[src/rtl/led_pwm_meter_pkg.sv]
// Shared defaults and channel indices for the LED PWM meter.
package led_pkg;
    localparam int unsigned LED_FRAME_BITS_DEF  = 8;
    localparam int unsigned LED_SYNC_STAGES_DEF = 2;

    localparam int unsigned LED_R = 0;
    localparam int unsigned LED_G = 1;
    localparam int unsigned LED_B = 2;
endpackage

[src/rtl/led_pwm_meter_channel.sv]
// One colour channel: input synchroniser, on-time accumulator and transition tracker.
module pwm_channel_meter
    import led_pkg::*;
#(
    parameter int unsigned FRAME_BITS  = LED_FRAME_BITS_DEF,
    parameter int unsigned SYNC_STAGES = LED_SYNC_STAGES_DEF
) (
    input  logic                  i_clk,
    input  logic                  i_rst,
    input  logic                  i_frame_end,
    input  logic                  i_line,
    output logic [FRAME_BITS:0]   o_duty,
    output logic                  o_steady
);

    logic [SYNC_STAGES-1:0] sync_q;
    logic                   prev_q;
    logic                   toggled_q;
    logic [FRAME_BITS:0]    acc_q;
    logic                   s_line;
    logic                   edge_now;
    logic [FRAME_BITS:0]    s_ext;

    assign s_line   = sync_q[SYNC_STAGES-1];
    assign edge_now = s_line != prev_q;
    assign s_ext    = {{FRAME_BITS{1'b0}}, s_line};

    always_ff @(posedge i_clk) begin
        if (i_rst) begin
            sync_q    <= '0;
            prev_q    <= 1'b0;
            toggled_q <= 1'b0;
            acc_q     <= '0;
            o_duty    <= '0;
            o_steady  <= 1'b0;
        end else begin
            sync_q[0] <= i_line;
            for (int i = 1; i < int'(SYNC_STAGES); i++) begin
                sync_q[i] <= sync_q[i-1];
            end
            // prev persists across frames so a boundary edge lands in the new frame
            prev_q <= s_line;
            if (i_frame_end) begin
                o_duty    <= acc_q + s_ext;
                o_steady  <= ~(toggled_q | edge_now);
                acc_q     <= '0;
                toggled_q <= 1'b0;
            end else begin
                acc_q     <= acc_q + s_ext;
                toggled_q <= toggled_q | edge_now;
            end
        end
    end

endmodule

[src/rtl/led_pwm_meter.sv]
// Frame counter and valid strobe around three per-colour duty meters.
module led_pwm_meter
    import led_pkg::*;
#(
    parameter int unsigned FRAME_BITS  = LED_FRAME_BITS_DEF,
    parameter int unsigned SYNC_STAGES = LED_SYNC_STAGES_DEF
) (
    input  logic                  i_clk,
    input  logic                  i_rst,
    input  logic                  i_led_r,
    input  logic                  i_led_g,
    input  logic                  i_led_b,
    output logic [FRAME_BITS:0]   o_duty_r,
    output logic [FRAME_BITS:0]   o_duty_g,
    output logic [FRAME_BITS:0]   o_duty_b,
    output logic [2:0]            o_steady,
    output logic                  o_valid
);

    logic [FRAME_BITS-1:0] frame_cnt_q;
    logic                  frame_end;

    assign frame_end = frame_cnt_q == '1;

    always_ff @(posedge i_clk) begin
        if (i_rst) begin
            frame_cnt_q <= '0;
            o_valid     <= 1'b0;
        end else begin
            frame_cnt_q <= frame_cnt_q + 1'b1;
            o_valid     <= frame_end;
        end
    end

    pwm_channel_meter #(
        .FRAME_BITS  (FRAME_BITS),
        .SYNC_STAGES (SYNC_STAGES)
    ) u_meter_r (
        .i_clk       (i_clk),
        .i_rst       (i_rst),
        .i_frame_end (frame_end),
        .i_line      (i_led_r),
        .o_duty      (o_duty_r),
        .o_steady    (o_steady[LED_R])
    );

    pwm_channel_meter #(
        .FRAME_BITS  (FRAME_BITS),
        .SYNC_STAGES (SYNC_STAGES)
    ) u_meter_g (
        .i_clk       (i_clk),
        .i_rst       (i_rst),
        .i_frame_end (frame_end),
        .i_line      (i_led_g),
        .o_duty      (o_duty_g),
        .o_steady    (o_steady[LED_G])
    );

    pwm_channel_meter #(
        .FRAME_BITS  (FRAME_BITS),
        .SYNC_STAGES (SYNC_STAGES)
    ) u_meter_b (
        .i_clk       (i_clk),
        .i_rst       (i_rst),
        .i_frame_end (frame_end),
        .i_line      (i_led_b),
        .o_duty      (o_duty_b),
        .o_steady    (o_steady[LED_B])
    );

endmodule
[config.mk]
export PLATFORM = ihp-sg13g2
export DESIGN_NAME = led_pwm_meter
export DESIGN_NICKNAME = d
export VERILOG_FILES = /design/src/rtl/led_pwm_meter_pkg.sv /design/src/rtl/led_pwm_meter_channel.sv /design/src/rtl/led_pwm_meter.sv
export SDC_FILE = /design/constraint.sdc
export NUM_CORES = 1
export LEC_CHECK = 0
export ABC_CLOCK_PERIOD_IN_PS = 2200
export BUFFER_PORTS_ARGS = -buffer_cell sg13g2_buf_4
export CAP_MARGIN = 20
export CORE_UTILIZATION = 33
export DETAILED_ROUTE_END_ITERATION = 10
export GPL_ROUTABILITY_DRIVEN = 0
export SETUP_SLACK_MARGIN = 0.4
export SLEW_MARGIN = 40
export SYNTH_ARGS = -nofsm -noshare
export SYNTH_HDL_FRONTEND = slang
export SYNTH_SLANG_ARGS = --single-unit
[constraint.sdc]
create_clock -name i_clk -period 2.2 [get_ports i_clk]
set_clock_uncertainty 0.15 [all_clocks]
set_input_delay 0.11 -clock i_clk [delete_from_list [all_inputs] [get_ports i_clk]]
set_output_delay 0.11 -clock i_clk [all_outputs]
set_load 0.01 [all_outputs]
After elaboration in Yosys (flattened, before gate mapping)
Cells that the tools add are included.

storage, ports and cells
  flip-flop bits (word level) = 78
  bits in latches = 0
  RAM bits = 0
  ROM bits = 0
  input port bits = 5
  output and inout port bits = 31
  word-level logic and storage cells = 35
  memories = 0

operators by class
  add/subtract/negate cells = 4
  $mul = 0
  div/mod/pow operators = 0
  $lt $le $gt $ge = 0
  equality and inequality tests = 4
  shifts and indexed selects = 0
  muxes and demuxes = 0
  bitwise operators = 6
  reduce and logical (&&, ||, !) cells = 1

operator list
  kind                                                           count
  9-bit by 1-bit adder with 9-bit output                         3
  8-bit by 1-bit adder with 8-bit output, second input constant  1
  8-bit == test, second input constant                           1
  1-bit inequality test                                          3
  1-bit NOT                                                      3
  1-bit OR                                                       3
  2-bit OR reduction                                             1

Depth between registers and ports, before layout
Gate-level depths: netlist of run 1.

  depth after elaboration = 3
  depth in mapped cells = 7
  gate-level depth less buffers = 4

Cells and area by module
A second synthesis of run 1 with hierarchy kept.

unflattened totals
  cell total of the unflattened synthesis = 328
  area total of the unflattened synthesis = 6221.6 um^2

by module, submodules not included
  module             times used  cells each  area an instance (um^2)  seq. area each (um^2)
  pwm_channel_meter  3           96          1825.3                   1126.7
  led_pwm_meter      1           40          745.7                    440.9

Worst setup path after synthesis of run 1
OpenSTA, ideal clock, no wires.

  path kind = flip-flop to flip-flop
  start point = register frame_cnt_q[0]
  end point = register u_meter_r.acc_q[3]
  library setup time = 122 ps
  data arrival time = 828 ps
  required time = 1928 ps
  setup slack = 1100 ps
  cell stages (with the launch flop) = 8
  buffers on the path = 3
  cells stage by stage = dfrbpq_1 and4_1 buf_2 and2_1 or2_1 buf_8 buf_8 nor2_1

on the way
  cells in the longest elaborated chain, start to end = 2

RTL lines
  what                                 RTL line                     text
  start, declared                      led_pwm_meter.sv:20          logic [FRAME_BITS-1:0] frame_cnt_q;
  start signal, assigned               led_pwm_meter.sv:30          frame_cnt_q <= frame_cnt_q + 1'b1;
  8-bit == test                        led_pwm_meter.sv:23          assign frame_end = frame_cnt_q == '1;
  2-bit OR reduction (no source line)  -
  end signal, assigned                 led_pwm_meter_channel.sv:49  acc_q <= acc_q + s_ext;
  end, declared                        led_pwm_meter_channel.sv:19  logic [FRAME_BITS:0] acc_q;

Every way passes these cells.
A chain may end at the register's enable or synchronous reset.

Worst setup path after layout of run 1
  start point = register frame_cnt_q[0]
  end point = register u_meter_g.o_duty[4]

on the way
  cells in the longest elaborated chain, start to end = 1

RTL lines
  what                  RTL line                     text
  8-bit == test         led_pwm_meter.sv:23
  end signal, assigned  led_pwm_meter_channel.sv:44  o_duty <= acc_q + s_ext;
  end, declared         led_pwm_meter_channel.sv:12  output logic [FRAME_BITS:0] o_duty,

Every way passes these cells.

==> flow_metrics.py, run 1 <==
metrics = {
    "setup_path": {
        "path_buf_inv": 2,
        "path_max_fanout": 8,
        "cpLargestDelayFamily": "buffers and inverters",
        "cp.arrival_ns": 1.45,
        "crit_top_cell": "buf_1",
        "crit_chain": "and4_1, a21oi_2, buf_1, buf_1, nand2_1, o21ai_1",
        "cp-end-kind": "flip-flop",
        "path_class": "flip-flop to flip-flop",
        "cp-start-kind": "flip-flop",
        "crit_slowest_cell": "and4_1",
        "worstPathRequired_ns": 2.26,
        "critPathMaxStageDelay_ns": 0.25,
    },
    "clocking": {
        "ctsLongestPathBuffers": 2,
        "cts_sinks": 78,
        "cts_setup_buffers": 0,
        "tritoncts": "built",
        "numCtsBuffers": 17,
        "clk_pin_slew_ns": 0.03,
        "cts_root_buffer": "buf_4",
        "cts_resized": 0,
        "cts_max_level": 4,
        "clk_latency_ns": 0.33,
    },
    "yosys": {
        "syn_avg_cell_area_um2": 20.1,
        "ys_types": 22,
        "yosys_warnings": 1,
        "synth_seq_area_share": 0.652,
        "synth_top_area_frac": 0.652,
        "ys_ff_latch": 78,
        "synth_area_um2": 5860,
        "synthTopCellsByArea": "dfrbpq_1 (65%), xnor2_1 (6.4%), nor2_1 (5.1%)",
        "netlist.top_cell.by_area": "dfrbpq_1",
        "syn_inst": 292,
    },
    "run_status": {
        "status": "finished, violations left",
        "violations": "max-fanout violations",
    },
    "sta": {
        "worst_pin_slew_ns": 0.355,
        "setup_viol": 0,
        "finalCritPeriodShare": 0.631,
        "hold_ws_ns": 0.110,
        "layout_min_cycle_time_ns": 1.39,
        "hold_viol_final": 0,
        "relSlewSlack": 0.858,
        "final_max_slew_viol_count": 0,
        "fin_tns_setup_ns": 0,
        "rsz0062_at_grt": "false",
        "drv_fanout": 1,
        "timing.fmax_ghz": 0.721,
    },
    "die": {
        "die_w_um": 168,
        "initial_core_util": 0.343,
        "rows": 34,
        "core_um2": 17100,
        "die_height_um": 168,
        "die-area_um2": 28300,
        "pin_count": 36,
        "tap-cell-count": 0,
    },
    "global_route": {
        "overflow": 0,
        "grt_pass1_vias": 2176,
        "grt_pass1_wl_um": 13200,
        "grt_max_degree": 17,
        "antenna_found_initial": 0,
        "grtUsageTotal": 0.0417,
    },
    "route": {
        "drt_iter0_markers": 70,
        "route.metal4.wl_um": 70,
        "top_layer": "Metal4",
        "routed-wl-metal3_um": 3510,
        "viasPerCell": 4.80,
        "wl_metal2_um": 4490,
        "wl_um": 8070,
        "wl_per_cell_um": 18.8,
        "drt-pass1-iter-count": 4,
        "antenna_left": 0,
        "drc": 0,
        "vias": 2060,
    },
    "layout": {
        "multi_input_area_um2": 1790,
        "n_fill_cell": 1026,
        "layoutNonFillerInstCount": 429,
        "ff_latch_area_um2": 3820,
        "mostFrequentLayoutCells": "dfrbpq_1 (78), tiehi (78), nor2_1 (41)",
        "syn2layout_area_growth_pct": 25.7,
        "antennaDiodeCount": 0,
        "nets": 434,
        "layout-drive-gt1-share": 0.126,
    },
    "pwr": {
        "peakVddDrop_mv": 5.97,
        "power_density_nw_per_um2": 395,
        "power.leakage_nw": 645,
        "total_power_w": 0.00291,
    },
    "hold_path": {
        "hold_class": "flip-flop to flip-flop",
    },
    "placement": {
        "dp.cells": 403,
        "port_buffers": 35,
        "hpwlAfterDp_um": 6290,
    },
    "run": {
        "cap_violations": 0,
    },
}
## final cells by class
cell class | instances | share of cell area
multi-input combinational | 188 | 0.244
timing repair buffer | 56 | 0.0983
sequential | 78 | 0.519
clock buffer | 17 | 0.0532
tie | 78 | 0.0769
inverter | 10 | 0.00739
clock inverter | 2 | 0.00148
## registers in the layout, indices dropped and copies added, names as in the netlist, 8 cells and up
signal	count
u_meter_r.o_duty	9
u_meter_g.acc_q	9
u_meter_b.acc_q	9
frame_cnt_q	8
u_meter_g.o_duty	9
u_meter_r.acc_q	9
u_meter_b.o_duty	9
## final timing paths
kind / to / depth (start not counted) / slack, ns / from
max: u_meter_g.o_duty[4]$_SDFFE_PP0P_ / 6 / 0.81 / frame_cnt_q[0]$_SDFF_PP0_
min: u_meter_r.sync_q[1]$_SDFF_PP0_ / 1 / 0.11 / u_meter_r.sync_q[0]$_SDFF_PP0_
max reg2reg: u_meter_g.o_duty[4]$_SDFFE_PP0P_ / 6 / 0.81 / frame_cnt_q[0]$_SDFF_PP0_
min reg2reg: u_meter_r.sync_q[1]$_SDFF_PP0_ / 1 / 0.11 / u_meter_r.sync_q[0]$_SDFF_PP0_
## Yosys cell counts (all sizes together)
master	n
a21oi	1
and2	4
dfrbpq	78
nor3	9
xnor2	26
xor2	11
nand4	4
or2	1
nand3	8
buf	15
nor2b	9
inv	10
nand2b	4
and4	2
nand2	38
o21ai	30
nor2	41
tiehi	1
## metrics by stage
stage	cell area, um2	utilization	setup slack [ns]
floorplan	6420	-	1.10
global placement	6840	0.401	0.848
detailed placement	6840	0.401	0.787
CTS	7360	0.431	0.790
global route	7360	0.431	0.686
finish	7360	0.431	0.813
## cell families (layout without fill, tap and decap cells)
| logic type | count (synthesis) | after routing | synth area share |
|---|---|---|---|
| other cells | 1 | 78 | 0.00124 |
| compound gates | 31 | 31 | 0.0489 |
| xor+xnor | 37 | 37 | 0.0917 |
| simple gates | 120 | 120 | 0.165 |
| buf+inv | 25 | 85 | 0.0403 |
| flops | 78 | 78 | 0.652 |
## routing by layer
metal   track usage  up-vias
Metal1            -     1191
Metal2        0.107      855
Metal3       0.0645       14
Metal4            0        0
Metal5            0        -
## timing repair
action | CTS | global route
hold endpoints to repair | 25 | 0
endpoints found under the setup margin | 0 | 0
hold buffers | 7 | 0
## where the power goes
part           internal, W  switching [W]  total (W)
clock             0.000550       0.000347   0.000898
combinational    0.0000254      0.0000377  0.0000631
sequential         0.00194     0.00000900    0.00195
(Power assumes the default switching activity.)
==> run 2: changes to the inputs <==
- ABC_AREA: not set -> 1
- ABC_CLOCK_PERIOD_IN_PS: 2200 -> 1100
- clock period: 2.2 -> 1.1 ns (I/O delays scaled with it)
==> run 2 against run 1 <==
The run ends with negative hold slack, max-fanout violations, negative setup slack unresolved. Synthesized cell count increased by 13%. Register-to-register slack got worse by 1.1 ns. Cell area up 28%. Hold slack got worse by 0.23 ns. Largest cell class unchanged. Largest power group unchanged.
==> flow_metrics.py, run 2 <==
metrics = {
    "sta": {
        "final_max_slew_viol_count": 0,
        "layout_min_cycle_time_ns": 1.38,
        "timing.fmax_ghz": 0.727,
        "relSlewSlack": 0.914,
        "setup_viol": 64,
        "hold_ws_ns": -0.118,
        "hold_viol_final": 34,
        "finalCritPeriodShare": 1.25,
        "rsz0062_at_grt": "true",
        "drv_fanout": 1,
        "setup_ws_ns": -0.276,
        "worst_pin_slew_ns": 0.216,
    },
    "yosys": {
        "synth_most_common_cell": "dfrbpq_1",
        "syn_avg_cell_area_um2": 18.3,
        "yosys_warnings": 1,
        "synth_seq_area_share": 0.633,
        "ys_top_cells_by_count": "dfrbpq_1 (78), inv_1 (43), nand2_1 (43), nor2_1 (37), o21ai_1 (31)",
        "ys_ff_latch": 78,
        "ys_types": 21,
        "synth_top_area_frac": 0.633,
        "synthTopCellsByArea": "dfrbpq_1 (63%), nand2_1 (5.2%), o21ai_1 (4.7%)",
        "netlist.top_cell.by_area": "dfrbpq_1",
        "ys.flop_type": "dfrbpq_1",
        "syn_inst": 329,
        "synth_area_um2": 6040,
    },
    "clocking": {
        "clk_latency_ns": 0.34,
        "numCtsBuffers": 17,
        "tritoncts": "built",
        "clk_pin_slew_ns": 0.04,
        "cts_max_level": 4,
        "cts_sinks": 78,
        "ctsLongestPathBuffers": 2,
        "cts_root_buffer": "buf_4",
    },
    "global_route": {
        "grt_pass1_vias": 2747,
        "overflow": 0,
        "grtUsageTotal": 0.0501,
        "grt_max_degree": 17,
        "antenna_found_initial": 0,
        "grt_pass1_wl_um": 16400,
    },
    "setup_path": {
        "cp-start-kind": "flip-flop",
        "worstPathRequired_ns": 1.16,
        "cp.arrival_ns": 1.44,
        "startpoint": "frame_cnt_q[1]$_SDFF_PP0_",
        "crit_chain": "nand2_2, nor2b_2, nand2_2, nor2b_2, nand2_2, inv_2, nand2_2, nor2_2, nand2_2, buf_8, buf_1, buf_1, o21ai_1",
        "cp-end-kind": "flip-flop",
        "r2r-start": "frame_cnt_q[1]$_SDFF_PP0_",
        "critPathMaxStageDelay_ns": 0.19,
        "path_max_fanout": 5,
        "crit_top_cell": "nand2_2",
        "path_class": "flip-flop to flip-flop",
        "path_buf_inv": 4,
        "cpLargestDelayFamily": "simple AND/OR/NAND/NOR gates",
        "crit_slowest_cell": "dfrbpq_2",
    },
    "die": {
        "pin_count": 36,
        "die_w_um": 170,
        "rows": 35,
        "core_um2": 17800,
        "tap-cell-count": 0,
        "initial_core_util": 0.338,
        "die_height_um": 170,
        "die-area_um2": 29000,
    },
    "route": {
        "drt_iter0_markers": 79,
        "wl_per_cell_um": 18.2,
        "vias": 2653,
        "antenna_left": 0,
        "wl_um": 10600,
        "drc": 0,
        "drt-pass1-iter-count": 4,
        "viasPerCell": 4.55,
    },
    "layout": {
        "layout-drive-gt1-share": 0.326,
        "final_common_cell": "buf_1",
        "design_area_um2": 9430,
        "final_core_util": 0.529,
        "antennaDiodeCount": 0,
        "mostFrequentLayoutCells": "buf_1 (99), tiehi (78), buf_8 (62)",
        "syn2layout_area_growth_pct": 56.3,
        "nets": 576,
    },
    "run_status": {
        "status": "finished, violations left",
        "violations": "negative hold slack, max-fanout violations, negative setup slack",
    },
    "hold_path": {
        "hold_class": "input pin to flip-flop",
        "min_from": "i_rst",
    },
    "placement": {
        "port_buffers": 35,
        "dpl-instance-area_um2": 7490,
        "dp_slack_ns": -0.241,
        "hpwlAfterDp_um": 6960,
    },
    "pwr": {
        "power_density_nw_per_um2": 651,
        "peakVddDrop_mv": 13.4,
        "power.leakage_nw": 606,
    },
    "run": {
        "cap_violations": 0,
    },
}
## run 2: cell types whose count changed in the layout (fill, tap and decap cells not counted), sizes merged, moves of 7 or more
cell / change
inv: +36
nor2b: +17
a21oi: +7
buf: +118
nand2: +12
xnor2: -17
## run 2: metrics by stage
step / hold WS [ns] / setup TNS (ns) / cells / power [W]
2_1_floorplan: -0.00487 / -7.44 / 406 / 0.00403
3_3_place_gp: 0.0606 / -8.37 / 491 / 0.00407
3_5_place_dp: 0.0599 / -11.60 / 491 / 0.00407
4_1_cts: -0.193 / -9.67 / 568 / 0.00611
5_1_grt: -0.119 / -18.55 / 583 / 0.00633
6_report: -0.118 / -14.28 / 583 / 0.00614
## run 2: metal layers
| layer | routed length, um | global-route usage |
|---|---|---|
| Metal4 | 101 | 0 |
| Metal5 | 0 | 0 |
| Metal2 | 6510 | 0.136 |
| Metal3 | 3990 | 0.0717 |
## run 2: power by group
group	total, W	internal, W	switching, W
Clock	0.00200	0.00122	0.000779
Sequential	0.00389	0.00388	0.0000105
Combinational	0.000245	0.000130	0.000115
Total	0.00614	0.00524	0.000904
## run 2: path summary, 6_finish.rpt
| kind | endpoint | slack, ns | cells after the start |
|---|---|---|---|
| max reg2reg | u_meter_b.o_duty[0]$_SDFFE_PP0P_ | -0.28 | 13 |
| min reg2reg | u_meter_r.sync_q[1]$_SDFF_PP0_ | 0.11 | 1 |
| max | u_meter_b.o_duty[0]$_SDFFE_PP0P_ | -0.28 | 13 |
| min | u_meter_r.o_steady$_SDFFE_PP0P_ | -0.12 | 4 |
## run 2: layout make-up
cell class,instances,area [um2]
fill,975,8410
inverter,46,267
tie,78,566
sequential,78,3880
clock inverter,2,10.9
timing repair buffer,159,2270
multi-input combinational,191,1950
clock buffer,29,479
## run 2: cells by family after synthesis
group | synth area share
flip-flops | 0.633
XOR/XNOR | 0.0433
AO/OA/AOI/OAI | 0.0586
AND/OR/NAND/NOR | 0.188
other | 0.00120
buffers and inverters | 0.0757
## run 2: tightest hold or removal path, stage by stage
cell     delay, ns
buf_4         0.08
nor2_2        0.06
inv_4         0.07
o21ai_1       0.06
## run 2: what timing repair did
action	4_1_cts	5_1_grt
hold buffers	3	1
gates resized for setup	82	68
hold endpoints to repair	73	57
setup endpoints to repair	99	102
setup buffers	43	14
pin swaps	5	11
